File: config.mk
export PLATFORM = ihp-sg13g2
export DESIGN_NAME = fifo_puerto_flat
export DESIGN_NICKNAME = d
export VERILOG_FILES = /design/src/rtl/fifo_puerto_if.sv /design/src/rtl/fifo_puerto.sv /design/src/flat_wrapper.sv
export SDC_FILE = /design/constraint.sdc
export NUM_CORES = 1
export LEC_CHECK = 0
export BUFFER_PORTS_ARGS = -buffer_cell sg13g2_buf_4
export CAP_MARGIN = 0
export CELL_PAD_IN_SITES_DETAIL_PLACEMENT = 1
export CELL_PAD_IN_SITES_GLOBAL_PLACEMENT = 1
export CORE_MARGIN = 25
export CORE_UTILIZATION = 50
export DETAILED_ROUTE_END_ITERATION = 6
export PLACE_DENSITY = 0.85
export SYNTH_ARGS = -nofsm -noshare
export SYNTH_HDL_FRONTEND = slang
export SYNTH_SLANG_ARGS = --single-unit
export TNS_END_PERCENT = 1
File: constraint.sdc
create_clock -name clk -period 2.43 [get_ports clk]
set_input_delay 0.1215 -clock clk [delete_from_list [all_inputs] [get_ports clk]]
set_output_delay 0.1215 -clock clk [all_outputs]
set_load 0.02 [all_outputs]
File: src/rtl/fifo_puerto_if.sv
// Producer/consumer bundle for fifo_puerto: write and read requests in, data and status flags out.
interface fifo_puerto_if #(
    parameter int FIFO_WORD_SIZE = 10,
    parameter int FIFO_DEPTH     = 8
);
    localparam int CW = $clog2(FIFO_DEPTH) + 1;

    logic                      push;
    logic [FIFO_WORD_SIZE-1:0] data_in;
    logic                      pop;
    logic [FIFO_WORD_SIZE-1:0] data_out;
    logic                      valid_out;
    logic                      empty;
    logic                      full;
    logic                      almostfull;
    logic                      almostempty;
    logic [CW-1:0]             count;
    logic                      error;

    modport master (
        output push, data_in, pop,
        input  data_out, valid_out, empty, full, almostfull, almostempty, count, error
    );

    modport slave (
        input  push, data_in, pop,
        output data_out, valid_out, empty, full, almostfull, almostempty, count, error
    );
endinterface

File: src/rtl/fifo_puerto.sv
// Circular-buffer FIFO with registered one-cycle read, occupancy flags and a sticky
// overflow/underflow error bit.
module fifo_puerto #(
    parameter int FIFO_WORD_SIZE = 10,
    parameter int FIFO_DEPTH     = 8,
    parameter int ALMOSTFULL_TH  = 6,
    parameter int ALMOSTEMPTY_TH = 2
) (
    input  logic          clk,
    input  logic          reset_L,
    fifo_puerto_if.slave  bus
);
    localparam int AW = $clog2(FIFO_DEPTH);
    localparam int CW = AW + 1;

    logic [FIFO_WORD_SIZE-1:0] mem [FIFO_DEPTH];

    logic [AW-1:0]             wr_ptr_reg;
    logic [AW-1:0]             rd_ptr_reg;
    logic [CW-1:0]             count_reg;
    logic [CW-1:0]             count_next;
    logic [FIFO_WORD_SIZE-1:0] data_out_reg;
    logic                      valid_reg;
    logic                      error_reg;

    logic empty_w;
    logic full_w;
    logic push_ok;
    logic pop_ok;
    logic overflow;
    logic underflow;

    assign empty_w = (count_reg == '0);
    assign full_w  = (count_reg == CW'(FIFO_DEPTH));

    // A push into a full FIFO is still legal when the same edge frees a slot.
    always_comb begin
        pop_ok    = bus.pop && !empty_w;
        push_ok   = bus.push && (!full_w || pop_ok);
        overflow  = bus.push && !push_ok;
        underflow = bus.pop && empty_w;
    end

    always_comb begin
        count_next = count_reg;
        case ({push_ok, pop_ok})
            2'b10:   count_next = count_reg + 1'b1;
            2'b01:   count_next = count_reg - 1'b1;
            default: count_next = count_reg;
        endcase
    end

    // Storage carries no reset; stale words are unreachable once the pointers clear.
    always_ff @(posedge clk) begin
        if (push_ok && reset_L) begin
            mem[wr_ptr_reg] <= bus.data_in;
        end
    end

    always_ff @(posedge clk or negedge reset_L) begin
        if (!reset_L) begin
            wr_ptr_reg   <= '0;
            rd_ptr_reg   <= '0;
            count_reg    <= '0;
            data_out_reg <= '0;
            valid_reg    <= 1'b0;
            error_reg    <= 1'b0;
        end else begin
            count_reg <= count_next;
            valid_reg <= pop_ok;
            if (push_ok) begin
                wr_ptr_reg <= wr_ptr_reg + 1'b1;
            end
            if (pop_ok) begin
                data_out_reg <= mem[rd_ptr_reg];
                rd_ptr_reg   <= rd_ptr_reg + 1'b1;
            end
            if (overflow || underflow) begin
                error_reg <= 1'b1;
            end
        end
    end

    assign bus.data_out    = data_out_reg;
    assign bus.valid_out   = valid_reg;
    assign bus.count       = count_reg;
    assign bus.error       = error_reg;
    assign bus.empty       = empty_w;
    assign bus.full        = full_w;
    assign bus.almostfull  = (count_reg >= CW'(ALMOSTFULL_TH));
    assign bus.almostempty = (count_reg <= CW'(ALMOSTEMPTY_TH));
endmodule

File: src/flat_wrapper.sv
// flat-port wrapper written by rule: the top's interface ports become plain ports
module fifo_puerto_flat 
#(
    parameter int FIFO_WORD_SIZE = 10,
    parameter int FIFO_DEPTH     = 8,
    parameter int ALMOSTFULL_TH  = 6,
    parameter int ALMOSTEMPTY_TH = 2
)
  (clk, reset_L, bus_push, bus_data_in, bus_pop, bus_data_out, bus_valid_out, bus_empty, bus_full, bus_almostfull, bus_almostempty, bus_count, bus_error);
  fifo_puerto_if #(.FIFO_WORD_SIZE(FIFO_WORD_SIZE), .FIFO_DEPTH(FIFO_DEPTH)) bus_i ();
  input  logic clk;
  input  logic reset_L;
  input wire logic [$bits(bus_i.push)-1:0] bus_push;
  input wire logic [$bits(bus_i.data_in)-1:0] bus_data_in;
  input wire logic [$bits(bus_i.pop)-1:0] bus_pop;
  output wire logic [$bits(bus_i.data_out)-1:0] bus_data_out;
  output wire logic [$bits(bus_i.valid_out)-1:0] bus_valid_out;
  output wire logic [$bits(bus_i.empty)-1:0] bus_empty;
  output wire logic [$bits(bus_i.full)-1:0] bus_full;
  output wire logic [$bits(bus_i.almostfull)-1:0] bus_almostfull;
  output wire logic [$bits(bus_i.almostempty)-1:0] bus_almostempty;
  output wire logic [$bits(bus_i.count)-1:0] bus_count;
  output wire logic [$bits(bus_i.error)-1:0] bus_error;
  assign bus_i.push = bus_push;
  assign bus_i.data_in = bus_data_in;
  assign bus_i.pop = bus_pop;
  assign bus_data_out = bus_i.data_out;
  assign bus_valid_out = bus_i.valid_out;
  assign bus_empty = bus_i.empty;
  assign bus_full = bus_i.full;
  assign bus_almostfull = bus_i.almostfull;
  assign bus_almostempty = bus_i.almostempty;
  assign bus_count = bus_i.count;
  assign bus_error = bus_i.error;
  fifo_puerto #(.FIFO_WORD_SIZE(FIFO_WORD_SIZE), .FIFO_DEPTH(FIFO_DEPTH), .ALMOSTFULL_TH(ALMOSTFULL_TH), .ALMOSTEMPTY_TH(ALMOSTEMPTY_TH)) u_core (.clk(clk), .reset_L(reset_L), .bus(bus_i));
endmodule
==> results of run 1 <==
final timing paths:
path                                   startpoint  slack [ps]  depth (start not counted)                      to
max                           u_core.bus.count[1]         690                          6        u_core.mem[6][4]
min                                      bus_push          30                          3     u_core.bus.count[0]
max reg2reg                   u_core.bus.count[1]         690                          6        u_core.mem[6][4]
min reg2reg                u_core.bus.data_out[8]         290                          2  u_core.bus.data_out[8]
max in group asynchronous                 reset_L        1550                          4    u_core.rd_ptr_reg[0]
min in group asynchronous                 reset_L         360                          2     u_core.bus.count[3]
worst register-to-register path, delay by kind of cell (launching register included):
kind / cells / stage delay, ps
buffers and inverters: 2 / 470
AND/OR/NAND/NOR: 2 / 360
AO/OA/AOI/OAI: 1 / 340
flip-flops: 1 / 230
multiplexers: 1 / 220
synth_stat cells:
cell / n
nand2_1: 16
a221oi_1: 2
nand2b_1: 47
nand3b_1: 2
a21oi_1: 5
buf_2: 5
o21ai_1: 54
nand3_1: 2
a22oi_1: 1
and2_1: 2
xor2_1: 2
buf_1: 24
buf_4: 2
inv_1: 4
nor4_2: 4
nor2_1: 3
nor3_2: 2
or3_1: 2
and3_1: 1
and4_1: 1
nor4_1: 1
a21o_1: 2
nor2b_1: 1
or4_1: 2
buf_8: 10
tiehi: 1
mux2_1: 80
dfrbpq_1: 102
xnor2_1: 5
buf_16: 1
or2_1: 2
mux4_1: 10
nor3_1: 4
report_power, final:
part | switching (mW) | internal (mW)
sequential | 0.348 | 3.37
combinational | 0.816 | 1.05
clock | 0.410 | 0.510
final cells by class:
type                    count  area (sq um)  area share, %
clock buffers              17           392           3.76
clock inverters            10          54.4          0.522
inverters                   4          21.8          0.209
multi-input cells         253          3440           33.0
flip-flops and latches    102          5000           48.0
tie cells                  80           581           5.57
repair buffers             82           936           8.99
stage by stage:
step	cells	cell area [sq um]	hold slack, ps	setup slack (ps)
after floorplan	481	9570	219	1140
after global placement	510	9790	276	755
after detailed placement	510	9790	279	698
after CTS	546	10400	0.790	690
after global routing	548	10400	41.5	525
final	548	10400	27.3	693
logic make-up after synthesis:
kind of cell / count (synthesis) / synth area share [%]
AOI/OAI and AO/OA: 64 / 6.68
xor gates and xnor gates: 7 / 1.13
buffers and inverters: 46 / 6.13
DFF: 102 / 55.6
muxes: 90 / 20.4
other: 1 / 0.0807
and+or+nand+nor: 92 / 10.0
timing repair:
action	4_1_cts	5_1_grt
hold buffers	9	2
setup buffers	0	0
hold endpoints to repair	45	3
endpoints found under the setup margin	0	0
resized for setup	0	0
metal layers:
| layer | vias to the layer above | routed length [microns] |
|---|---|---|
| Metal4 | 0 | 78 |
| Metal1 | 1693 | - |
| Metal2 | 1457 | 8780 |
| Metal3 | 18 | 6910 |
| Metal5 | - | 0 |
==> results by group, run 1 <==
Outcome
  – Status: finished with violations
  – Failing checks: fanout limit

Final layout
  – Area Growth Syn to Fin: 15.9%
  – Commonest non-fill, non-tap cell in the layout: dfrbpq_1
  – Final nets: 554
  – Most frequent cells in the layout: dfrbpq_1 (102), mux2_1 (80), tiehi (80), o21ai_1 (54), nand2b_1 (47)
  – Layout cell share with drive strength beyond 1: 10.4%
  – Fill cells: 1044
  – Antenna Cells: 0
  – Max FFs per register: 80
  – Post-layout util: 59.0%

STA
  – Worst-margin pin slew: 402 ps
  – Count of pins over their slew limit: 0
  – Setup_tns: 0 ps
  – Rel. slew slack: 84.0%
  – Max-fanout violation count: 1
  – Maximum clock rate: 576 MHz
  – Final period util: 71.5%
  – RSZ-0062 raised after global routing: no
  – Clk_skew: 5.86 ps
  – Fin. Hold Viols: 0
  – Fin crit period: 1740 ps
  – Count of final setup violators: 0

Floorplanning
  – Die area: 0.0339 sq mm
  – DIE HEIGHT: 184 microns
  – Tap cell count: 0
  – Boundary pin count: 34
  – Starting Density: 50.9%
  – Core Rows: 35
  – Die span in x: 184 microns
  – Core area: 0.0177 sq mm

Setup path
  – Worst setup EP type: register
  – Crit-path slowest cell: o21ai_1
  – Setup CP Type: register to register
  – WP data arrival: 1960 ps
  – Crit path largest cell delay: 330 ps
  – CP dominant cell by count: buf_1
  – Startpoint class of the critical path: register
  – Buf/Inv on CP: 2
  – CP max FO: 8
  – Required time worst endpoint: 2650 ps
  – CP Cell Sequence: or3_1 > o21ai_1 > buf_1 > or4_1 > buf_1 > mux2_1
  – Crit path max-delay family: buffers and inverters

CTS
  – CTS tree: built
  – Clock tree root buffer cell: buf_4
  – # clock sinks: 102
  – Max clock buf depth: 2
  – Worst-Skew Late Latency: 340 ps
  – Htree depth: 4
  – CTS Buf Count: 17
  – Worst-path clk slew: 40 ps

Yosys
  – Yosys reg bits: 102
  – Post-synth top area share: 55.6%
  – Post-Synthesis Cell Area: 0.00899 sq mm
  – Area contributors post-synth: dfrbpq_1 (56%), mux2_1 (16%), o21ai_1 (5.4%), nand2b_1 (4.7%), mux4_1 (4.2%)
  – Syn avg cell area: 22.4 sq um
  – Synth area leader: dfrbpq_1
  – Gate Count Post-Synth: 402
  – Register area share after synthesis: 55.6%
  – Synth warnings: 1
  – Synth cell types: 33

Global routing
  – Vias in the first global route: 3483
  – Pin count of the biggest net entering global routing: 17
  – Global-route wire length before repair: 25000 microns
  – Total Routing Usage GR: 6.59%
  – Initial antenna violation count: 0
  – Gr busiest metal: Metal2
  – GR Util Metal2: 16.6%
  – GR Overflow Total: 0
  – GR Util Metal4: 0%
  – Metal3 Usage GRT: 10.5%

Drt
  – DRC violations left: 0
  – Routed length per instance: 28.8 microns
  – Via density: 5.78
  – DRT iter0 DRCs: 154
  – Post-route ant nets: 0
  – Vias: 3168
  – Post-Route WL: 15800 microns
  – DRT Pass-1 Iters: 4

Placement
  – GP Congestion: 0.498
  – Dpl hpwl: 12100 microns
  – I/O Buffers: 33

Power and ir drop
  – Maximum VDD drop: 5.24 mV
  – Power Density: 624 mW/mm^2
  – Leak Pwr: 474 nW
  – Power Total: 6.50 mW

Flow run
  – Max Cap Viol: 0

Min path
  – Hold Crit Class: input port to register
Note: power is estimated with default switching activity, not from simulation.
==> inputs of run 2 (changes only) <==
clock period = 1.6 ns   (was 2.43 ns; I/O delays follow)
==> results by group, run 2 (synthesized netlist as in run 1, its figures left out) <==
Setup path
  – CP max FO: 8 (unchanged)
  – RR Startpoint: u_core.bus.count[2] (was u_core.bus.count[1])
  – R2R cell count: 6 (unchanged)
  – Buf/Inv on CP: 2 (unchanged)
  – Crit path largest cell delay: 270 ps (was 330 ps)
  – Crit path max-delay family: buffers and inverters (unchanged)
  – Required time worst endpoint: 1820 ps (was 2650 ps)
  – CP Cell Sequence: or3_1 > o21ai_1 > buf_1 > nor4_2 > buf_1 > mux2_1 (was or3_1 > o21ai_1 > buf_1 > or4_1 > buf_1 > mux2_1)
  – CP dominant cell by count: buf_1 (unchanged)
  – Crit-path slowest cell: buf_1 (was o21ai_1)
  – Worst setup EP type: register (unchanged)
  – Setup CP Type: register to register (unchanged)
  – Startpoint class of the critical path: register (unchanged)
  – WP data arrival: 1750 ps (was 1960 ps)
  – Flop-to-flop setup slack: 80 ps (was 690 ps)
  – Reg2reg end: u_core.mem[0][9] (was u_core.mem[6][4])

STA
  – Fin crit period: 1520 ps (was 1740 ps)
  – Fin. Hold Viols: 0 (unchanged)
  – RSZ-0062 raised after global routing: no (unchanged)
  – Clk_skew: 7.16 ps (was 5.86 ps)
  – Worst-margin pin slew: 339 ps (was 402 ps)
  – Final period util: 95.2% (was 71.5%)
  – WHS: 97.0 ps (was 27.3 ps)
  – Max-fanout violation count: 1 (unchanged)
  – Rel. slew slack: 86.5% (was 84.0%)
  – Count of pins over their slew limit: 0 (unchanged)
  – Setup_tns: 0 ps (unchanged)
  – Maximum clock rate: 657 MHz (was 576 MHz)
  – Count of final setup violators: 0 (unchanged)

Outcome
  – Status: finished with violations (unchanged)
  – Failing checks: fanout limit (unchanged)

Power and ir drop
  – Clock Power Share: 14.2% (about the same)
  – P_sw: 2.45 mW (was 1.57 mW)
  – Reg power frac: 56.8% (was 57.2%)
  – Comb pwr share: 29.0% (was 28.6%)
  – Switching share of power: 24.6% (was 24.2%)
  – Maximum VDD drop: 10.1 mV (was 5.24 mV)
  – Internal power: 7.52 mW (was 4.93 mW)
  – Leak Pwr: 462 nW (was 474 nW)
  – Power Total: 9.96 mW (was 6.50 mW)
  – Power Density: 944 mW/mm^2 (was 624 mW/mm^2)

Final layout
  – Multi-input gate area: 0.00344 sq mm (unchanged)
  – Final nets: 564 (was 554)
  – Fill cells: 1064 (was 1044)
  – Max FFs per register: 80 (unchanged)
  – Layout cell share with drive strength beyond 1: 11.1% (was 10.4%)
  – Area Growth Syn to Fin: 17.4% (was 15.9%)
  – Antenna Cells: 0 (unchanged)
  – Commonest non-fill, non-tap cell in the layout: dfrbpq_1 (unchanged)
  – Most frequent cells in the layout: dfrbpq_1 (102), mux2_1 (80), tiehi (80), o21ai_1 (54), nand2b_1 (47) (unchanged)
  – Fin area: 0.0106 sq mm (was 0.0104 sq mm)
  – FF+latch area: 0.00500 sq mm (unchanged)

CTS
  – Worst-Skew Late Latency: 340 ps (about the same)
  – Clock tree root buffer cell: buf_4 (unchanged)
  – Max clock buf depth: 2 (unchanged)
  – Htree depth: 4 (unchanged)
  – CTS Buf Count: 17 (unchanged)
  – Postcts setup bufs: 0 (unchanged)
  – Worst-path clk slew: 40 ps (about the same)
  – CTS tree: built (unchanged)
  – # clock sinks: 102 (unchanged)

Drt
  – Post-route ant nets: 0 (unchanged)
  – Via density: 5.84 (was 5.78)
  – Routed length per instance: 29.8 microns (was 28.8 microns)
  – DRT iter0 DRCs: 153 (was 154)
  – DRC violations left: 0 (unchanged)
  – DRT Pass-1 Iters: 5 (was 4)
  – Vias: 3261 (was 3168)
  – Post-Route WL: 16600 microns (was 15800 microns)

Global routing
  – Total Routing Usage GR: 6.85% (was 6.59%)
  – GR Overflow Total: 0 (unchanged)
  – Vias in the first global route: 3670 (was 3483)
  – Initial antenna violation count: 0 (unchanged)
  – Global-route wire length before repair: 26000 microns (was 25000 microns)
  – Pin count of the biggest net entering global routing: 17 (unchanged)

Floorplanning
  – Starting Density: 50.9% (unchanged)
  – Die area: 0.0339 sq mm (unchanged)
  – Core area: 0.0177 sq mm (unchanged)
  – DIE HEIGHT: 184 microns (unchanged)
  – Tap cell count: 0 (unchanged)
  – Die span in x: 184 microns (unchanged)
  – Boundary pin count: 34 (unchanged)
  – Core Rows: 35 (unchanged)

Min path
  – Hold Path Stages: 4 (was 3)
  – Hold endpoint: u_core.bus.error (was u_core.bus.count[0])
  – Hold Startpoint: bus_pop (was bus_push)
  – Hold Crit Class: input port to register (unchanged)

Placement
  – I/O Buffers: 33 (unchanged)
  – Dpl hpwl: 11800 microns (was 12100 microns)
  – Placed instance area: 0.00991 sq mm (was 0.00979 sq mm)
  – GP Congestion: 0.496 (was 0.498)

Flow run
  – Max Cap Viol: 0 (unchanged)
run 2: changes by cell type in the layout (fill, tap and decap cells not counted):
cell	previous run	this run
dlygate4sd3_1	11	12
buf_1	37	41
buf_2	1	3
buf_8	16	19
run 2: how the worst max path moves through the flow:
stage,start,to,slack (ps),depth (start not counted)
final,u_core.bus.count[2],u_core.mem[0][9],80,6
after global routing,u_core.bus.count[2],u_core.mem[0][9],3,6
after CTS,u_core.bus.count[2],u_core.mem[4][3],90,6
after detailed placement,u_core.bus.count[2],u_core.mem[4][3],120,6
after global placement,u_core.bus.count[2],u_core.mem[7][1],170,5
after floorplan,u_core.bus.count[0],u_core.bus.data_out[0],310,7
run 2: cell type report:
type	count	area share, %
tie cells	80	5.50
multi-input cells	253	32.6
inverters	4	0.206
repair buffers	92	10.1
clock buffers	17	3.71
clock inverters	10	0.516
flip-flops and latches	102	47.4
run 2: worst register-to-register path, stage by stage (launching register included):
cell      delay (ps)
dfrbpq_1         250
or3_1            140
o21ai_1          180
buf_1            180
nor4_2           170
buf_1            270
mux2_1           220
run 2: what timing repair did:
item                                    in CTS  in global routing
resized for setup                            0                  1
endpoints found under the hold margin       83                  0
hold buffers                                12                  0
endpoints found under the setup margin       0                  4
run 2: routing by layer:
layer   vias up  track usage, %  wire (microns)
Metal1     1719               -               -
Metal2     1524            17.6            9500
Metal3       18            10.5            6960
Metal4        0           0.106             136
Metal5        -               0               0
run 2: power by group through the flow:
stage	clock network, mW	logic (mW)	registers [mW]
final	1.41	2.89	5.66
after global routing	1.54	3.16	5.77
after CTS	1.44	2.90	5.68
after detailed placement	0	2.82	5.69
after global placement	0	2.71	5.65
after floorplan	0	2.17	5.53
run 2: stage by stage:
stage / setup WS (ps) / instances / utilization [%]
after CTS: 89.2 / 558 / 59.8
final: 77.3 / 558 / 59.8
after global routing: 2.98 / 558 / 59.8
after floorplan: 313 / 481 / -
after global placement: 172 / 519 / 56.1
after detailed placement: 115 / 519 / 56.1
==> inputs of run 3 (changes only) <==
PLACE_DENSITY = unset   (was 0.85)
PLACE_DENSITY_LB_ADDON = 0.1   (was unset)
==> results by group, run 3 (synthesized netlist as in run 1, its figures left out) <==
Final layout
  – Antenna Cells: 0 (unchanged)
  – Commonest non-fill, non-tap cell in the layout: dfrbpq_1 (unchanged)
  – Final nets: 565 (was 564)
  – Fill cells: 1048 (was 1064)
  – Max FFs per register: 80 (unchanged)
  – Layout cell share with drive strength beyond 1: 11.8% (was 11.1%)
  – Non-filler cells, final: 559 (was 558)
  – Multi-input gate area: 0.00344 sq mm (unchanged)
  – Most frequent cells in the layout: dfrbpq_1 (102), mux2_1 (80), tiehi (80), o21ai_1 (54), nand2b_1 (47) (unchanged)
  – Area Growth Syn to Fin: 17.8% (was 17.4%)
  – FF+latch area: 0.00500 sq mm (unchanged)

Outcome
  – Failing checks: fanout limit (unchanged)
  – Status: finished with violations (unchanged)

Floorplanning
  – Boundary pin count: 34 (unchanged)
  – Die area: 0.0339 sq mm (unchanged)
  – Tap cell count: 0 (unchanged)
  – DIE HEIGHT: 184 microns (unchanged)
  – Starting Density: 50.9% (unchanged)
  – Die span in x: 184 microns (unchanged)
  – Core area: 0.0177 sq mm (unchanged)
  – Core Rows: 35 (unchanged)

STA
  – Max-fanout violation count: 1 (unchanged)
  – Fin. Hold Viols: 0 (unchanged)
  – Count of final setup violators: 0 (unchanged)
  – Final period util: 88.6% (was 95.2%)
  – Post-route setup slack: 182 ps (was 77.3 ps)
  – Clk_skew: 8.72 ps (was 7.16 ps)
  – RSZ-0062 raised after global routing: no (unchanged)
  – Fin crit period: 1420 ps (was 1520 ps)
  – Maximum clock rate: 705 MHz (was 657 MHz)
  – Rel. slew slack: 86.3% (was 86.5%)
  – Count of pins over their slew limit: 0 (unchanged)
  – Setup_tns: 0 ps (unchanged)
  – Worst-margin pin slew: 343 ps (was 339 ps)

Global routing
  – Vias in the first global route: 3554 (was 3670)
  – Pin count of the biggest net entering global routing: 17 (unchanged)
  – Initial antenna violation count: 0 (unchanged)
  – GR Overflow Total: 0 (unchanged)
  – Total Routing Usage GR: 6.38% (was 6.85%)
  – Global-route wire length before repair: 24300 microns (was 26000 microns)

Drt
  – Routed length per instance: 27.3 microns (was 29.8 microns)
  – Wire length on Metal4: 170 microns (was 136 microns)
  – Post-route ant nets: 0 (unchanged)
  – Via density: 5.75 (was 5.84)
  – DRT Pass-1 Iters: 4 (was 5)
  – Vias: 3216 (was 3261)
  – DRT iter0 DRCs: 169 (was 153)
  – Top routing layer used: Metal4 (unchanged)
  – Metal2 wire length: 8310 microns (was 9500 microns)
  – WL Metal3: 6780 microns (was 6960 microns)
  – Post-Route WL: 15300 microns (was 16600 microns)
  – DRC violations left: 0 (unchanged)

Min path
  – Hold Crit Class: input port to register (unchanged)

CTS
  – # clock sinks: 102 (unchanged)
  – Clock tree root buffer cell: buf_4 (unchanged)
  – Worst-Skew Late Latency: 340 ps (about the same)
  – CTS Buf Count: 17 (unchanged)
  – Htree depth: 4 (unchanged)
  – Max clock buf depth: 2 (unchanged)
  – CTS tree: built (unchanged)
  – Worst-path clk slew: 40 ps (about the same)

Setup path
  – Required time worst endpoint: 1820 ps (about the same)
  – CP max FO: 8 (unchanged)
  – CP Cell Sequence: or3_1 > o21ai_1 > buf_1 > buf_1 > nor3_2 > buf_1 > mux2_1 (was or3_1 > o21ai_1 > buf_1 > nor4_2 > buf_1 > mux2_1)
  – Startpoint class of the critical path: register (unchanged)
  – Buf/Inv on CP: 3 (was 2)
  – WP data arrival: 1640 ps (was 1750 ps)
  – Flop-to-flop setup slack: 180 ps (was 80 ps)
  – Crit path max-delay family: buffers and inverters (unchanged)
  – Worst setup EP type: register (unchanged)
  – Crit-path slowest cell: dfrbpq_1 (was buf_1)
  – Crit path largest cell delay: 250 ps (was 270 ps)
  – Setup CP Type: register to register (unchanged)
  – CP dominant cell by count: buf_1 (unchanged)

Power and ir drop
  – Leak Pwr: 463 nW (was 462 nW)
  – Maximum VDD drop: 5.49 mV (was 10.1 mV)
  – Power Density: 934 mW/mm^2 (was 944 mW/mm^2)

Placement
  – Pre-CTS WS: 97.9 ps (was 115 ps)
  – I/O Buffers: 33 (unchanged)
  – Dpl hpwl: 11600 microns (was 11800 microns)
  – Placed cells: 520 (was 519)
  – GP Congestion: 0.485 (was 0.496)

Flow run
  – Max Cap Viol: 0 (unchanged)
-- run 3: final timing paths --
kind                                startpoint                   end  depth (start not counted)
min in group asynchronous              reset_L  u_core.wr_ptr_reg[1]                          2
max                        u_core.bus.count[1]      u_core.mem[3][9]                          7
max in group asynchronous              reset_L  u_core.bus.valid_out                          3
min                                    bus_pop      u_core.bus.error                          4
min reg2reg                   u_core.bus.error      u_core.bus.error                          1
max reg2reg                u_core.bus.count[1]      u_core.mem[3][9]                          7
-- run 3: worst min-delay path, cell delays in order --
cell	delay (ps)
buf_4	70
nand2b_1	90
o21ai_1	70
a21o_1	120
-- run 3: where the power goes --
part	internal, mW	total (mW)	switching (mW)
Sequential	5.12	5.63	0.517
Clock	0.774	1.40	0.627
Combinational	1.67	2.86	1.19
-- run 3: per-layer routing --
metal	vias up	global-route usage, %
Metal5	-	0
Metal4	0	0.106
Metal3	26	10.3
Metal2	1469	15.8
Metal1	1721	-
-- run 3: area by class of cell --
class	instances	share of cell area, %
flip-flops and latches	102	47.2
multi-input cells	253	32.4
repair buffers	93	10.5
tie cells	80	5.48
clock buffers	17	3.70
clock inverters	10	0.514
inverters	4	0.205
-- run 3: timing repair --
action	in CTS	in global routing
setup endpoints to repair	0	17
gates resized for setup	0	3
hold endpoints to repair	83	0
setup buffers	0	0
hold buffers	12	0
-- run 3: per-stage QoR --
| stage | cell area [sq um] | utilization [%] | total power [mW] | hold WS, ps |
|---|---|---|---|---|
| floorplan | 9570 | - | 7.69 | 177 |
| finish | 10600 | 60.0 | 9.90 | 120 |
| global route | 10600 | 60.0 | 10.4 | 133 |
| CTS | 10600 | 60.0 | 9.98 | 108 |
| detailed placement | 9950 | 56.4 | 8.55 | 281 |
| global placement | 9950 | 56.4 | 8.46 | 275 |
